File: src/rtl/bram_port_arbiter.sv
// Two-requester arbiter in front of one 36-bit port of a true-dual-port block RAM.
// Define BRAM_ARB_CLEAR_EN to sweep CLEAR_VALUE through the whole memory after reset.
module bram_port_arbiter #(
  parameter int          FIXED_PRIO  = 0,
  parameter logic [35:0] CLEAR_VALUE = 36'h0
) (
  input  logic        CLK,
  input  logic        RESET_N,
  input  logic        REQ0,
  input  logic        WE0,
  input  logic [3:0]  BE0,
  input  logic [9:0]  ADDR0,
  input  logic [35:0] WDATA0,
  input  logic        REQ1,
  input  logic        WE1,
  input  logic [3:0]  BE1,
  input  logic [9:0]  ADDR1,
  input  logic [35:0] WDATA1,
  output logic        GNT0,
  output logic        GNT1,
  output logic        RVALID0,
  output logic [35:0] RDATA0,
  output logic        RVALID1,
  output logic [35:0] RDATA1,
  output logic        RAM_WEN,
  output logic        RAM_REN,
  output logic [3:0]  RAM_BE,
  output logic [14:0] RAM_ADDR,
  output logic [31:0] RAM_WDATA,
  output logic [3:0]  RAM_WPARITY,
  input  logic [31:0] RAM_RDATA,
  input  logic [3:0]  RAM_RPARITY,
  output logic        BUSY
);

  logic        arbActive;
  logic        gnt0, gnt1;
  logic        last_q;
  logic        cmdValid_q, cmdWe_q, cmdTag_q;
  logic [3:0]  cmdBe_q;
  logic [9:0]  cmdAddr_q;
  logic [35:0] cmdWdata_q;
  logic        cmdWe_d;
  logic [3:0]  cmdBe_d;
  logic [9:0]  cmdAddr_d;
  logic [35:0] cmdWdata_d;
  logic        rvalid0_q, rvalid1_q;

`ifdef BRAM_ARB_CLEAR_EN
  typedef enum logic {CLEAR, ARB} state_e;
  state_e     state_q;
  logic [9:0] clearAddr_q;

  always_ff @(posedge CLK or negedge RESET_N) begin
    if (!RESET_N) begin
      state_q     <= CLEAR;
      clearAddr_q <= '0;
    end else if (state_q == CLEAR) begin
      clearAddr_q <= clearAddr_q + 10'd1;
      if (clearAddr_q == 10'h3FF) state_q <= ARB;
    end
  end

  // Gated by reset so nothing is written or reported busy while reset is held.
  assign BUSY      = RESET_N && (state_q == CLEAR);
  assign arbActive = RESET_N && (state_q == ARB);
`else
  assign BUSY      = 1'b0;
  assign arbActive = RESET_N;
`endif

  // On a tie the grant goes to whichever requester was not served last.
  always_comb begin
    gnt0 = 1'b0;
    gnt1 = 1'b0;
    if (arbActive) begin
      if (FIXED_PRIO != 0) gnt0 = REQ0;
      else                 gnt0 = REQ0 && (!REQ1 || last_q);
      gnt1 = REQ1 && !gnt0;
    end
  end

  assign GNT0 = gnt0;
  assign GNT1 = gnt1;

  assign cmdWe_d    = gnt1 ? WE1    : WE0;
  assign cmdBe_d    = gnt1 ? BE1    : BE0;
  assign cmdAddr_d  = gnt1 ? ADDR1  : ADDR0;
  assign cmdWdata_d = gnt1 ? WDATA1 : WDATA0;

  always_ff @(posedge CLK or negedge RESET_N) begin
    if (!RESET_N) begin
      last_q     <= 1'b1;
      cmdValid_q <= 1'b0;
      cmdWe_q    <= 1'b0;
      cmdTag_q   <= 1'b0;
      cmdBe_q    <= '0;
      cmdAddr_q  <= '0;
      cmdWdata_q <= '0;
      rvalid0_q  <= 1'b0;
      rvalid1_q  <= 1'b0;
    end else begin
      cmdValid_q <= gnt0 || gnt1;
      if (gnt0 || gnt1) begin
        last_q     <= gnt1;
        cmdTag_q   <= gnt1;
        cmdWe_q    <= cmdWe_d;
        cmdBe_q    <= cmdBe_d;
        cmdAddr_q  <= cmdAddr_d;
        cmdWdata_q <= cmdWdata_d;
      end
      rvalid0_q <= cmdValid_q && !cmdWe_q && !cmdTag_q;
      rvalid1_q <= cmdValid_q && !cmdWe_q &&  cmdTag_q;
    end
  end

  // The RAM port sees either the registered command or a clear-sweep write, never both.
  always_comb begin
    RAM_WEN     = 1'b0;
    RAM_REN     = 1'b0;
    RAM_BE      = '0;
    RAM_ADDR    = '0;
    RAM_WDATA   = '0;
    RAM_WPARITY = '0;
    if (cmdValid_q) begin
      RAM_WEN                  = cmdWe_q;
      RAM_REN                  = !cmdWe_q;
      RAM_BE                   = cmdBe_q;
      RAM_ADDR                 = {cmdAddr_q, 5'b0};
      {RAM_WPARITY, RAM_WDATA} = cmdWdata_q;
    end
`ifdef BRAM_ARB_CLEAR_EN
    if (BUSY) begin
      RAM_WEN                  = 1'b1;
      RAM_BE                   = 4'hF;
      RAM_ADDR                 = {clearAddr_q, 5'b0};
      {RAM_WPARITY, RAM_WDATA} = CLEAR_VALUE;
    end
`endif
  end

  assign RVALID0 = rvalid0_q;
  assign RVALID1 = rvalid1_q;
  assign RDATA0  = rvalid0_q ? {RAM_RPARITY, RAM_RDATA} : 36'h0;
  assign RDATA1  = rvalid1_q ? {RAM_RPARITY, RAM_RDATA} : 36'h0;

endmodule

File: config.mk
export PLATFORM = ihp-sg13g2
export DESIGN_NAME = bram_port_arbiter
export DESIGN_NICKNAME = d
export VERILOG_FILES = /design/src/rtl/bram_port_arbiter.sv
export SDC_FILE = /design/constraint.sdc
export NUM_CORES = 1
export LEC_CHECK = 0
export BUFFER_PORTS_ARGS = -buffer_cell sg13g2_buf_1
export CAP_MARGIN = 20
export CORE_ASPECT_RATIO = 0.8
export CORE_MARGIN = 25
export CORE_UTILIZATION = 25
export CTS_CLUSTER_DIAMETER = 200
export DETAILED_ROUTE_END_ITERATION = 10
export GPL_TIMING_DRIVEN = 1
export PLACE_DENSITY_LB_ADDON = 0.2
export SYNTH_ARGS = -nofsm -noshare
export SYNTH_HDL_FRONTEND = slang
export SYNTH_SLANG_ARGS = --single-unit
File: constraint.sdc
create_clock -name CLK -period 0.9 [get_ports CLK]
set_input_delay 0.27 -clock CLK [delete_from_list [all_inputs] [get_ports CLK]]
set_output_delay 0.27 -clock CLK [all_outputs]
set_load 0.005 [all_outputs]
File: ihp-sg13g2_excerpts/config.mk
# Some lines of ihp-sg13g2/config.mk
# The design's config.mk overrides what is set with ?=.
export DONT_USE_CELLS += \
sg13g2_lgcp_1 \
sg13g2_sighold \
sg13g2_slgcp_1 \
sg13g2_dfrbp_2
export IO_PLACER_V ?= Metal2
export IO_PLACER_H ?= Metal3
export CORE_MARGIN ?= 17.5
export PLACE_DENSITY ?= 0.65
export MIN_ROUTING_LAYER    ?= Metal2
export MAX_ROUTING_LAYER    ?= Metal5
File: ihp-sg13g2_excerpts/tech.lef
# Some lines of ihp-sg13g2/lef/sg13g2_tech.lef
LAYER Metal1
  TYPE ROUTING ;
  DIRECTION HORIZONTAL ;
  PITCH 0.42 ;
  WIDTH 0.16 ;
END Metal1
LAYER Metal2
  TYPE ROUTING ;
  DIRECTION VERTICAL ;
  PITCH 0.48 ;
  WIDTH 0.20 ;
END Metal2
LAYER Metal3
  TYPE ROUTING ;
  DIRECTION HORIZONTAL ;
  PITCH 0.42 ;
  WIDTH 0.20 ;
END Metal3
LAYER Metal4
  TYPE ROUTING ;
  DIRECTION VERTICAL ;
  PITCH 0.48 ;
  WIDTH 0.20 ;
END Metal4
LAYER Metal5
  TYPE ROUTING ;
  DIRECTION HORIZONTAL ;
  PITCH 0.42 ;
  WIDTH 0.20 ;
END Metal5
# Some lines of ihp-sg13g2/lef/sg13g2_stdcell.lef
SITE CoreSite
  CLASS CORE ;
  SIZE 0.48 BY 3.78 ;
END CoreSite
File: ihp-sg13g2_excerpts/setRC.tcl
# Some lines of ihp-sg13g2/setRC.tcl
# Resistance in kohm and capacitance in pF, per um of wire. Final timing uses extracted values instead.
set_layer_rc -layer Metal2 -resistance 2.53519E-03 -capacitance 1.69121E-04
set_layer_rc -layer Metal3 -resistance 1.54329E-03 -capacitance 1.82832E-04
set_layer_rc -layer Metal4 -resistance 6.31424E-04 -capacitance 1.66454E-04
set_layer_rc -layer Metal5 -resistance 6.84051E-04 -capacitance 8.57431E-05
set_wire_rc -signal -resistance 2.07259E-03 -capacitance 1.73072E-04
set_wire_rc -clock -resistance 2.48603E-03 -capacitance 1.44812E-04
File: ihp-sg13g2_excerpts/cells.lib
/* An excerpt, not the whole library; the values are those that the flow read. Cells: for some kinds
   of gate, the type with the most total area after synthesis of the first run. Some cells of the
   worst setup path after layout of the first run are included. Delay tables are given for some arcs
   of that path. Further tables are examples, with their first few index points only. Everything
   else is left out. */
/* ihp-sg13g2/lib/sg13g2_stdcell_typ_1p20V_25C.lib */
library (sg13g2_stdcell_typ_1p20V_25C) {
  delay_model : table_lookup;
  capacitive_load_unit (1,pf);
  leakage_power_unit : "1pW";
  time_unit : "1ns";
  voltage_unit : "1V";
  nom_temperature : 25;
  nom_voltage : 1.2;
  operating_conditions (sg13g2_stdcell_typ_1p20V_25C) {
    process : 1;
    temperature : 25;
    voltage : 1.2;
  }
  lu_table_template (TIMING_DELAY_7x7ds1) {
    variable_1 : input_net_transition;
    variable_2 : total_output_net_capacitance;
  }
  power_lut_template (passive_POWER_7x1ds1) {
    variable_1 : input_transition_time;
  }
  cell (sg13g2_a221oi_1) {
    area : 14.5152;
    cell_leakage_power : 157.856;
    pin (Y) {
      direction : "output";
      function : "!((A1*A2)+(B1*B2)+C1)";
    }
    pin (A1) {
      direction : "input";
      capacitance : 0.00296655;
      rise_capacitance : 0.00294125;
      fall_capacitance : 0.00299185;
    }
    pin (A2) {
      direction : "input";
      capacitance : 0.00300247;
      rise_capacitance : 0.00305076;
      fall_capacitance : 0.00295419;
    }
    pin (B1) {
      direction : "input";
      capacitance : 0.00292453;
      rise_capacitance : 0.00291621;
      fall_capacitance : 0.00293285;
    }
    pin (B2) {
      direction : "input";
      capacitance : 0.00302059;
      rise_capacitance : 0.00308525;
      fall_capacitance : 0.00295594;
    }
    pin (C1) {
      direction : "input";
      capacitance : 0.0028559;
      rise_capacitance : 0.00293337;
      fall_capacitance : 0.00277843;
    }
  }
  cell (sg13g2_and2_1) {
    area : 9.072;
    cell_leakage_power : 137.61;
    pin (X) {
      direction : "output";
      function : "(A*B)";
      timing () {
        related_pin : "A";
        timing_sense : positive_unate;
        timing_type : combinational;
        cell_rise (TIMING_DELAY_7x7ds1) {
          index_1 ("0.0186, 0.0966, 0.174, 0.3294, 0.6408, 1.263, 2.5074");
          index_2 ("0.001, 0.0234, 0.039, 0.0648, 0.108, 0.18, 0.3");
          values ( \
            "0.0662975, 0.135082, 0.178785, 0.250414, 0.370133, 0.569514, 0.901405", \
            "0.0984872, 0.168245, 0.211872, 0.283658, 0.403311, 0.603293, 0.934841", \
            "0.119611, 0.190195, 0.234048, 0.305842, 0.425474, 0.624939, 0.957404", \
            "0.149466, 0.222967, 0.266575, 0.337999, 0.457728, 0.657588, 0.989787", \
            "0.189275, 0.270038, 0.31354, 0.384691, 0.503639, 0.703789, 1.03538", \
            "0.24278, 0.336912, 0.380839, 0.4522, 0.570777, 0.769751, 1.10164", \
            "0.314294, 0.430414, 0.478318, 0.550556, 0.670703, 0.870141, 1.2022" \
          );
        }
      }
    }
    pin (A) {
      direction : "input";
      capacitance : 0.00254256;
      rise_capacitance : 0.00254437;
      fall_capacitance : 0.00254074;
    }
    pin (B) {
      direction : "input";
      capacitance : 0.00253612;
      rise_capacitance : 0.0025895;
      fall_capacitance : 0.00248274;
    }
  }
  cell (sg13g2_buf_8) {
    area : 23.5872;
    pin (X) {
      direction : "output";
      function : "A";
      timing () {
        related_pin : "A";
        timing_sense : positive_unate;
        timing_type : combinational;
        cell_rise (TIMING_DELAY_7x7ds1) {
          index_1 ("0.0186, 0.0966, 0.174, 0.3294, 0.6408, 1.263, 2.5074");
          index_2 ("0.001, 0.1872, 0.312, 0.5184, 0.864, 1.44, 2.4");
          values ( \
            "0.0558704, 0.128711, 0.172578, 0.244419, 0.365035, 0.565099, 0.898737", \
            "0.0936785, 0.167695, 0.211413, 0.283443, 0.403843, 0.604508, 0.938082", \
            "0.118276, 0.194256, 0.23788, 0.309986, 0.430223, 0.630608, 0.964049", \
            "0.153844, 0.234287, 0.277558, 0.348997, 0.468887, 0.668695, 1.00243", \
            "0.202884, 0.292883, 0.335451, 0.406911, 0.526009, 0.725633, 1.05896", \
            "0.269509, 0.377137, 0.419155, 0.489546, 0.608051, 0.806617, 1.13888", \
            "0.359444, 0.487487, 0.536873, 0.606497, 0.725066, 0.923544, 1.25452" \
          );
        }
      }
    }
    pin (A) {
      direction : "input";
      capacitance : 0.00856578;
      rise_capacitance : 0.00870885;
      fall_capacitance : 0.00842272;
    }
  }
  cell (sg13g2_dfrbpq_1) {
    area : 48.9888;
    cell_leakage_power : 510.516;
    pin (Q) {
      direction : "output";
      function : "IQ";
    }
    pin (CLK) {
      direction : "input";
      capacitance : 0.00276968;
      rise_capacitance : 0.00296935;
      fall_capacitance : 0.00253673;
      internal_power () {
        rise_power (passive_POWER_7x1ds1) {
          index_1 ("0.0186, 0.0966, 0.174");
          values ( \
            "0.0110468, 0.0106605, 0.0106869" \
          );
        }
      }
    }
    pin (D) {
      direction : "input";
      capacitance : 0.00141962;
      rise_capacitance : 0.00140953;
      fall_capacitance : 0.00142972;
    }
    pin (RESET_B) {
      direction : "input";
      capacitance : 0.00508666;
      rise_capacitance : 0.00509659;
      fall_capacitance : 0.00507838;
    }
    ff (IQ,IQN) {
      clear : "RESET_B'";
      clocked_on : "CLK";
      next_state : "D";
    }
  }
  cell (sg13g2_dfrbpq_2) {
    area : 50.8032;
    pin (Q) {
      direction : "output";
      function : "IQ";
      timing () {
        related_pin : "CLK";
        timing_sense : non_unate;
        timing_type : rising_edge;
        cell_rise (TIMING_DELAY_7x7ds1) {
          index_1 ("0.0186, 0.0966, 0.174, 0.3294, 0.6408, 1.263, 2.5074");
          index_2 ("0.001, 0.0468, 0.078, 0.1296, 0.216, 0.36, 0.6");
          values ( \
            "0.167479, 0.239245, 0.282804, 0.354412, 0.474129, 0.673521, 1.006", \
            "0.205028, 0.276785, 0.320311, 0.392013, 0.511729, 0.711206, 1.04357", \
            "0.230715, 0.302456, 0.345941, 0.417511, 0.537241, 0.736556, 1.0695", \
            "0.269105, 0.340814, 0.384362, 0.455974, 0.575667, 0.774967, 1.10725", \
            "0.3243, 0.396061, 0.439583, 0.511148, 0.630938, 0.830225, 1.16242", \
            "0.400433, 0.47233, 0.515871, 0.587529, 0.707205, 0.906748, 1.23883", \
            "0.502744, 0.575123, 0.618683, 0.690349, 0.810033, 1.00941, 1.34157" \
          );
        }
      }
    }
    pin (CLK) {
      direction : "input";
      capacitance : 0.00277906;
      rise_capacitance : 0.00297907;
      fall_capacitance : 0.00254571;
    }
    pin (D) {
      direction : "input";
      capacitance : 0.00142328;
      rise_capacitance : 0.00141333;
      fall_capacitance : 0.00143324;
    }
    pin (RESET_B) {
      direction : "input";
      capacitance : 0.00513072;
      rise_capacitance : 0.00514108;
      fall_capacitance : 0.00512209;
    }
    ff (IQ,IQN) {
      clear : "RESET_B'";
      clocked_on : "CLK";
      next_state : "D";
    }
  }
}
# The excerpt's cells in the synthesized netlist of the first run
[synth_cells_by_type]
columns = ["lib_cell", "n", "area_um2"]
rows = [
  ["dfrbpq_1", 56, 2743.4],
  ["and2_1", 126, 1143.1],
  ["a221oi_1", 51, 740.3],
  ["buf_8", 22, 518.9],
  ["other types (15)", 318, 2952.0],
  ["all cells", 573, 8097.7],
]

# Worst setup path after layout of the first run, arc by arc
# Loads are pin plus wire capacitance. Wire resistance can move a delay away from a plain table lookup.
[layout_launch]
path_kind = "register -> output"
launch_clk_at_ns = 0.1877
[layout_arcs]
columns = ["lib_cell", "arc", "edges", "input_wire_delay_ns", "input_slew_ns", "fanout", "load_pF", "cell_delay_ns"]
rows = [
  ["dfrbpq_2", "CLK -> Q", "rise -> rise", 0.0000, 0.0393, 2, 0.0187, 0.2051],
  ["buf_8", "A -> X", "rise -> rise", 0.0000, 0.0503, 7, 0.0899, 0.1053],
  ["buf_8", "A -> X", "rise -> rise", 0.0021, 0.0570, 4, 0.0128, 0.0791],
  ["and2_1", "A -> X", "rise -> rise", 0.0001, 0.0217, 1, 0.0071, 0.0862],
  ["buf_2", "A -> X", "rise -> rise", 0.0001, 0.0411, 1, 0.0107, 0.0817],
]
[layout_capture]
arrival_ns = 0.7476
required_ns = 0.6300
path_slack_ns = -0.1176

==> results of run 1 <==
kinds of logic (layout without fill, tap and decap cells):
| logic type | Yosys count | after routing | share of synthesized area [%] |
|---|---|---|---|
| other cells | 1 | 6 | 0.0896 |
| compound gates | 55 | 55 | 9.63 |
| flops | 56 | 56 | 33.9 |
| buf+inv | 126 | 487 | 15.5 |
| simple gates | 335 | 335 | 40.9 |
worst max path at each step:
stage | startpoint | end | cells past startpoint
2_1_floorplan | REQ1 | cmdWdata_q[14]$_DFFE_PN0P_ | 6
3_3_place_gp | RESET_N | GNT1 | 4
3_5_place_dp | RESET_N | cmdWdata_q[5]$_DFFE_PN0P_ | 6
4_1_cts | last_q$_DFFE_PN1P_ | GNT1 | 4
5_1_grt | cmdValid_q$_DFF_PN0_ | RAM_ADDR[8] | 4
6_report | cmdValid_q$_DFF_PN0_ | RAM_WDATA[27] | 4
placed cells by master, fill, tap and decap left out, types with 2 or more instances in the layout:
master and instances:
buf_1 190, buf_2 142, and2_1 124, buf_8 75
inv_1 53, nand2b_1 52, dfrbpq_1 52, a221oi_1 51
and4_1 51, nor2b_1 47, nor3_1 35, nor3_2 16
buf_16 14, buf_4 12, nor2b_2 6, tielo 6
dfrbpq_2 4, and2_2 2, o21ai_1 2
cell type report:
| class | instances | area share [%] |
|---|---|---|
| clock buffers | 9 | 1.69 |
| tie cells | 6 | 0.346 |
| flip-flops and latches | 56 | 21.9 |
| repair buffers | 424 | 40.0 |
| multi-input cells | 390 | 33.7 |
| inverters | 54 | 2.35 |
worst register-to-register path, stage by stage, from the launching register on:
cell and delay, ns:
dfrbpq_2 0.19, nand2b_2 0.12, buf_2 0.10, buf_16 0.09
buf_16 0.08, buf_8 0.07, a221oi_1 0.15, nor3_1 0.07
power groups by stage:
stage / combinational (mW) / sequential, mW / clock (mW)
2_1_floorplan: 0.971 / 3.85 / 0
3_3_place_gp: 1.74 / 3.93 / 0
3_5_place_dp: 1.74 / 3.92 / 0
4_1_cts: 1.96 / 3.90 / 1.44
5_1_grt: 2.43 / 3.94 / 1.52
6_report: 2.24 / 3.90 / 1.39
metal layers:
metal	up-vias	routed length, um
Metal5	-	0
Metal1	2710	-
Metal4	0	86
Metal2	2304	14200
Metal3	26	15100
what timing repair did:
item,4_1_cts,5_1_grt
hold buffers,0,0
gates resized for setup,172,66
pin swaps,41,56
endpoints found under the setup margin,160,180
setup buffers,7,4
==> out/qor.yml, run 1 <==
setup_path:
  slowest_stage: "dfrbpq_2"
  crit_arrival_ns: 0.75
  crit_fanout: 7
  startpoint_type: "register"
  critPathRequiredTime_ns: 0.63
  reg2reg_to: "cmdAddr_q[5]$_DFFE_PN0P_"
  critPathTopFamily: "buffers and inverters"
  reg2reg_depth: 7
  slowest_delay_ns: 0.21
  path_buf_inv: 3
  endpoint_kind: "output port"
  timing.rr.start: "last_q$_DFFE_PN1P_"
  crit_chain: "buf_8 > buf_8 > and2_1 > buf_2"
  cp_common_cell: "buf_8"
  r2r_setup_slack_ns: -0.09
  critPathKind: "reg2out"
place:
  placed_area_sq_um: 11000
  place.port_buffers: 269
  place_ws_ns: -0.241
  gp_congestion: 0.641
  hpwl_um: 24300
  placed_cells: 920
power:
  finalPower_mw: 7.52
  seqPwrFrac_pct: 51.8
  switching_share_pct: 22.2
  switching_power_mw: 1.67
  p_clk_share_pct: 18.5
  max-vdd-ir-drop_mv: 22.7
  power.density_nw_per_um2: 598
  combPwrFrac_pct: 29.7
  p_int_mw: 5.85
  p_leak_nw: 1310
route:
  drc: 0
  wl_per_cell_um: 31.4
  dr.first_iter.drc_count: 234
  routed_wirelength_um: 29400
  viasPerCell: 5.37
  vias: 5040
  drt_pass1_iterations: 4
  ant_nets: 0
cells_and_area:
  finish.instance_area_sq_um: 12600
  fin_nets: 1083
  drive_gt1_share_pct: 29.2
  seq_area_sq_um: 2750
  area_growth_pct: 55.4
  multiInputGateArea_sq_um: 4250
  fillers: 2065
  largest_reg_flops: 36
  final_cell_count_no_fill: 939
  fin_util_pct: 39.5
  antenna_cells: 0
  reg_top3: "cmdWdata_q (36), cmdAddr_q (10), cmdBe_q (4)"
  largest-register: "cmdWdata_q"
min_path:
  worstHoldEndpoint: "RVALID0$_DFF_PN0_"
  holdCritStartpoint: "cmdTag_q$_DFFE_PN0P_"
  hold_depth: 1
  hold_class: "reg2reg"
clock_tree:
  insertion_delay_ns: 0.19
  path_clk_slew_ns: 0.04
  cts_buffers: 9
  htreeDepth: 3
  clkSinkCount: 56
  cts_tree: "done"
  root_buffer: "buf_8"
  clockBufferDepth: 2
timing:
  finalCritPeriodShare_pct: 113
  clock.fmax_mhz: 983
  finalWorstSetupSlack_ns: -0.118
  grt_setup_unrepaired: "true"
  post-route-min-period_ns: 1.02
  clock_skew_ns: 0.00823
  setup_viol: 168
  hold_viol_final: 0
  relSlewSlack_pct: 92.5
  fin_tns_setup_ns: -12.66
  tightest_slew_ns: 0.187
  drv_fanout: 0
  slew_violations: 0
  hold_slack_ns: 0.258
logic_synthesis:
  ys_seq_area_share_pct: 33.9
  syn_area_sq_um: 8100
  synth_ff_type: "dfrbpq_1"
  ys_warn_count: 1
  synth.largest_area_cell: "dfrbpq_1"
  synth_top_area_share_pct: 33.9
  avgSynthCellArea_sq_um: 14.1
  ys_ff_latch: 56
  yosysMostFrequentCell: "and2_1"
  synth_common_cells: "126 x and2_1, 56 x dfrbpq_1, 53 x inv_1, 53 x nand2b_1, 53 x nor2b_1"
  synthTopCellsByArea: "dfrbpq_1 34%, and2_1 14%, a221oi_1 9.1%"
  synth_cell_type_count: 19
  syn_inst: 573
grt:
  grt_pass1_vias: 5636
  metal3_usage_pct: 13.1
  grt_most_used_layer: "Metal2"
  use_metal2_pct: 15.2
  grt_use_total_pct: 7.05
  antenna_found_initial: 0
  use_metal4_pct: 0
  grt_first_pass_wirelength_um: 42000
  grt_max_degree: 9
  grt.overflow.total: 0
die:
  num_rows: 42
  die_w_um: 251
  taps: 0
  io_pins: 276
  die_area_sq_um: 53000
  start_util_pct: 25.4
  die_h_um: 211
  core_area_sq_um: 31900
outcome:
  outcome: "complete, but fails checks"
  violations: "negative setup slack"
job:
  cap_viol_max_count: 0
Note: power is estimated with default switching activity, not from simulation.
==> run 2, diff against run 1 <==
--- a/config.mk
+++ b/config.mk
@@ -14,6 +14,7 @@
 export DETAILED_ROUTE_END_ITERATION = 10
 export GPL_TIMING_DRIVEN = 1
 export PLACE_DENSITY_LB_ADDON = 0.2
+export RECOVER_POWER = 25
 export SYNTH_ARGS = -nofsm -noshare
 export SYNTH_HDL_FRONTEND = slang
 export SYNTH_SLANG_ARGS = --single-unit
==> run 2 against run 1 <==
Critical endpoint is now GNT1. Cell area decreased by 0.55%. Critical path type unchanged. Non-clock buffer count unchanged. The run still ends with negative setup slack unresolved. Core utilization down 0.22 points. Combinational power about the same. Sequential power is essentially flat. First-iteration DRC count shrank 5.1%.
==> out/qor.yml, run 2 (synthesized netlist as in run 1, its figures left out) <==
route:
  route.metal3.wl_um: 15100
  metal4RoutedLength_um: 92
  ant_nets: 0
  dr.first_iter.drc_count: 222
  wl_per_cell_um: 31.4
  drc: 0
  vias: 5041
  viasPerCell: 5.37
  drt_pass1_iterations: 4
  routed_wirelength_um: 29400
  drt-metal2-wl_um: 14200
power:
  seqPwrFrac_pct: 52.0
  p_leak_nw: 1310
  switching_power_mw: 1.67
  switching_share_pct: 22.2
  p_clk_share_pct: 18.5
  p_int_mw: 5.83
  power.density_nw_per_um2: 600
  combPwrFrac_pct: 29.6
  max-vdd-ir-drop_mv: 22.6
clock_tree:
  cts_tree: "done"
  cts_buffers: 9
  path_clk_slew_ns: 0.03
  root_buffer: "buf_8"
  insertion_delay_ns: 0.19
  clockBufferDepth: 2
  clkSinkCount: 56
  htreeDepth: 3
cells_and_area:
  multiInputGateArea_sq_um: 4250
  area_growth_pct: 54.5
  largest_reg_flops: 36
  drive_gt1_share_pct: 28.5
  antenna_cells: 0
  layout_common_cells: "196 x buf_1, 140 x buf_2, 124 x and2_1"
  largest-register: "cmdWdata_q"
  reg_top3: "cmdWdata_q (36), cmdAddr_q (10), cmdBe_q (4)"
  seq_area_sq_um: 2750
  fin_util_pct: 39.3
  finish.instance_area_sq_um: 12500
  fin_nets: 1083
  final_common_cell: "buf_1"
  fillers: 2072
timing:
  relSlewSlack_pct: 92.5
  clock.fmax_mhz: 983
  hold_viol_final: 0
  grt_setup_unrepaired: "true"
  finalWorstSetupSlack_ns: -0.117
  clock_skew_ns: 0.00811
  post-route-min-period_ns: 1.02
  slew_violations: 0
  setup_viol: 176
  drv_fanout: 0
  finalCritPeriodShare_pct: 113
  tightest_slew_ns: 0.187
setup_path:
  slowest_delay_ns: 0.19
  startpoint_type: "register"
  critPathKind: "reg2out"
  path_buf_inv: 2
  endpoint_kind: "output port"
  cp_common_cell: "buf_8"
  critPathTopFamily: "simple AND/OR/NAND/NOR gates"
  crit_arrival_ns: 0.75
  crit_chain: "nand2b_2 > buf_8 > and2_2 > buf_8"
  slowest_stage: "dfrbpq_2"
  crit_fanout: 2
  critPathRequiredTime_ns: 0.63
die:
  die_w_um: 251
  die_h_um: 211
  num_rows: 42
  die_area_sq_um: 53000
  start_util_pct: 25.4
  taps: 0
  io_pins: 276
  core_area_sq_um: 31900
outcome:
  violations: "negative setup slack"
  outcome: "complete, but fails checks"
place:
  place.port_buffers: 269
  hpwl_um: 24300
  placed_area_sq_um: 11000
  gp_congestion: 0.641
grt:
  grt_pass1_vias: 5636
  grt.overflow.total: 0
  grt_first_pass_wirelength_um: 42000
  grt_use_total_pct: 7.05
  grt_max_degree: 9
  antenna_found_initial: 0
min_path:
  hold_class: "reg2reg"
job:
  cap_viol_max_count: 0
run 2: what timing repair did:
action | in CTS | in global routing
pin swaps | 41 | 56
hold buffers | 0 | 0
setup buffers | 7 | 4
endpoints found under the setup margin | 160 | 180
endpoints found under the hold margin | 0 | 0
gates resized for setup | 172 | 66
run 2: per-stage QoR:
step	setup WS [ns]	cells	total power, mW	setup TNS [ns]	hold WS (ns)
after floorplan	0.00370	578	4.82	0	0.236
after global placement	-0.260	920	5.67	-12.40	0.253
after detailed placement	-0.241	920	5.66	-12.58	0.254
after CTS	-0.156	936	7.30	-18.24	0.263
after global routing	-0.188	939	7.87	-24.53	0.252
final	-0.117	939	7.50	-13.66	0.258
run 2: path summary, 6_finish.rpt:
path	from	to	slack [ns]	cells after the start
setup reg to reg	last_q$_DFFE_PN1P_	cmdAddr_q[5]$_DFFE_PN0P_	-0.09	7
min in group asynchronous	RESET_N	cmdWdata_q[3]$_DFFE_PN0P_	0.52	3
setup / recovery	last_q$_DFFE_PN1P_	GNT1	-0.12	4
max in group asynchronous	RESET_N	cmdAddr_q[4]$_DFFE_PN0P_	0.05	5
hold / removal	cmdTag_q$_DFFE_PN0P_	RVALID0$_DFF_PN0_	0.26	1
hold reg to reg	cmdTag_q$_DFFE_PN0P_	RVALID0$_DFF_PN0_	0.26	1
run 2: cell type report:
| cell class | count | share of cell area [%] |
|---|---|---|
| Sequential cell | 56 | 22.0 |
| Multi-Input combinational cell | 390 | 33.9 |
| Clock buffer | 9 | 1.70 |
| Inverter | 54 | 2.36 |
| Timing Repair Buffer | 424 | 39.7 |
| Tie cell | 6 | 0.348 |
run 2: routing by layer:
layer	part of all wire, %	track usage (%)	vias to the layer above
Metal5	0	0	-
Metal2	48	15.2	2306
Metal3	51	13.1	26
Metal1	-	-	2709
Metal4	0.31	0	0
run 2: power by group through the flow:
stage	clock network (mW)	registers, mW	logic (mW)
2_1_floorplan	0	3.85	0.971
3_3_place_gp	0	3.93	1.74
3_5_place_dp	0	3.92	1.74
4_1_cts	1.44	3.90	1.96
5_1_grt	1.52	3.93	2.41
6_report	1.39	3.90	2.22
==> run 3, diff against run 2 <==
--- a/config.mk
+++ b/config.mk
@@ -5,13 +5,13 @@
 export SDC_FILE = /design/constraint.sdc
 export NUM_CORES = 1
 export LEC_CHECK = 0
-export BUFFER_PORTS_ARGS = -buffer_cell sg13g2_buf_1
 export CAP_MARGIN = 20
 export CORE_ASPECT_RATIO = 0.8
 export CORE_MARGIN = 25
-export CORE_UTILIZATION = 25
+export CORE_UTILIZATION = 55
 export CTS_CLUSTER_DIAMETER = 200
 export DETAILED_ROUTE_END_ITERATION = 10
+export DONT_BUFFER_PORTS = 1
 export GPL_TIMING_DRIVEN = 1
 export PLACE_DENSITY_LB_ADDON = 0.2
 export RECOVER_POWER = 25
==> run 3 against run 2 <==
The flow still finishes with violations (negative setup slack). Critical path depth fell by 1. Clock-buffer cell count did not move. Combinational power fell by 23%. Core utilization rose by 29 points. First-iteration DRC count rose by 64%. Critical endpoint is now RAM_REN.
==> out/qor.yml, run 3 (synthesized netlist as in run 1, its figures left out) <==
clock_tree:
  clockBufferDepth: 2
  cts_buffers: 9
  path_clk_slew_ns: 0.06
  clkSinkCount: 56
  htreeDepth: 3
  cts_tree: "done"
  root_buffer: "buf_4"
  hold_buffers: 0
  insertion_delay_ns: 0.24
timing:
  relSlewSlack_pct: 93.0
  clock.fmax_mhz: 954
  tightest_slew_ns: 0.176
  post-route-min-period_ns: 1.05
  drv_fanout: 0
  hold_viol_final: 0
  finalCritPeriodShare_pct: 116
  clock_skew_ns: 0.00543
  hold_slack_ns: 0.144
  setup_viol: 155
  slew_violations: 0
  grt_setup_unrepaired: "true"
  finalWorstSetupSlack_ns: -0.148
cells_and_area:
  drive_gt1_share_pct: 22.7
  fin_nets: 764
  antenna_cells: 0
  layout_common_cells: "101 x and2_1, 53 x inv_1, 53 x nor2b_1, 53 x dfrbpq_1, 52 x nand2b_1"
  final_common_cell: "and2_1"
  largest_reg_flops: 36
  reg_top3: "cmdWdata_q (36), cmdAddr_q (10), cmdBe_q (4)"
  area_growth_pct: 19.9
  largest-register: "cmdWdata_q"
place:
  gp_congestion: 0.635
  hpwl_um: 18500
  place.port_buffers: 0
  place_ws_ns: -0.217
outcome:
  outcome: "complete, but fails checks"
  violations: "negative setup slack"
setup_path:
  crit_arrival_ns: 0.78
  r2r_setup_slack_ns: -0.11
  startpoint_type: "register"
  cp_common_cell: "buf_2"
  crit_fanout: 5
  critPathRequiredTime_ns: 0.63
  slowest_delay_ns: 0.25
  critPathTopFamily: "flip-flops"
  endpoint_kind: "output port"
  crit_chain: "buf_2 > nor2b_1 > buf_2"
  slowest_stage: "dfrbpq_2"
  critPathKind: "reg2out"
  path_buf_inv: 2
die:
  die_w_um: 186
  taps: 0
  start_util_pct: 56.7
  io_pins: 276
  die_h_um: 159
  num_rows: 28
  core_area_sq_um: 14300
  die_area_sq_um: 29400
power:
  p_leak_nw: 376
  power.density_nw_per_um2: 669
  max-vdd-ir-drop_mv: 9.96
route:
  routed_wirelength_um: 23800
  drt_pass1_iterations: 4
  viasPerCell: 6.78
  ant_nets: 0
  vias: 4204
  wl_per_cell_um: 38.3
  drc: 0
  dr.first_iter.drc_count: 364
job:
  cap_viol_max_count: 0
grt:
  grt_first_pass_wirelength_um: 34700
  grt_max_degree: 162
  grt_pass1_vias: 4445
  grt_use_total_pct: 10.5
  grt.overflow.total: 0
  antenna_found_initial: 0
min_path:
  hold_class: "in2async"
run 3: cell types whose count changed in the layout (fill, tap and decap cells not counted), sizes merged:
| cell | change |
|---|---|
| buf | -319 |
run 3: stage by stage:
step           cell area, sq um  util [%]  instances  total power, mW  TNS, ns
2_1_floorplan              8150         -        578             4.82        0
3_3_place_gp               8340      58.5        595             5.05    -6.14
3_5_place_dp               8350      58.5        596             5.09    -6.57
4_1_cts                    9260      64.9        616             6.31   -15.83
5_1_grt                    9710      68.0        620             6.76   -23.22
6_report                   9710      68.0        620             6.49   -12.37
run 3: report_power, final:
part,internal (mW),switching [mW]
Clock,0.371,0.562
Sequential,3.73,0.130
Combinational,1.04,0.664
run 3: final cells by class:
cell class / instances / area, sq um
Inverter: 54 / 296
Timing Repair Buffer: 105 / 2230
Fill cell: 689 / 4570
Sequential cell: 56 / 2750
Clock buffer: 9 / 131
Multi-Input combinational cell: 390 / 4260
Tie cell: 6 / 43.5
run 3: final timing paths:
path,startpoint,to,depth (start not counted)
setup / recovery,cmdValid_q$_DFF_PN0_,RAM_REN,3
hold / removal,RESET_N,cmdWdata_q[23]$_DFFE_PN0P_,0
setup reg to reg,last_q$_DFFE_PN1P_,cmdWdata_q[23]$_DFFE_PN0P_,8
hold reg to reg,cmdTag_q$_DFFE_PN0P_,RVALID0$_DFF_PN0_,1
max in group asynchronous,RESET_N,cmdAddr_q[9]$_DFFE_PN0P_,0
min in group CLK,REQ0,last_q$_DFFE_PN1P_,2
run 3: metal layers:
layer / wire, um / GRT usage [%] / vias up
Metal5: 0 / 0 / -
Metal4: 424 / 0 / 0
Metal3: 10500 / 16.3 / 106
Metal2: 12900 / 26.5 / 2027
Metal1: - / - / 2071
run 3: repair_timing:
action	CTS	global route
setup buffers	12	6
setup endpoints to repair	151	179
gates resized for setup	84	50
hold endpoints to repair	0	0
pin swaps	110	34
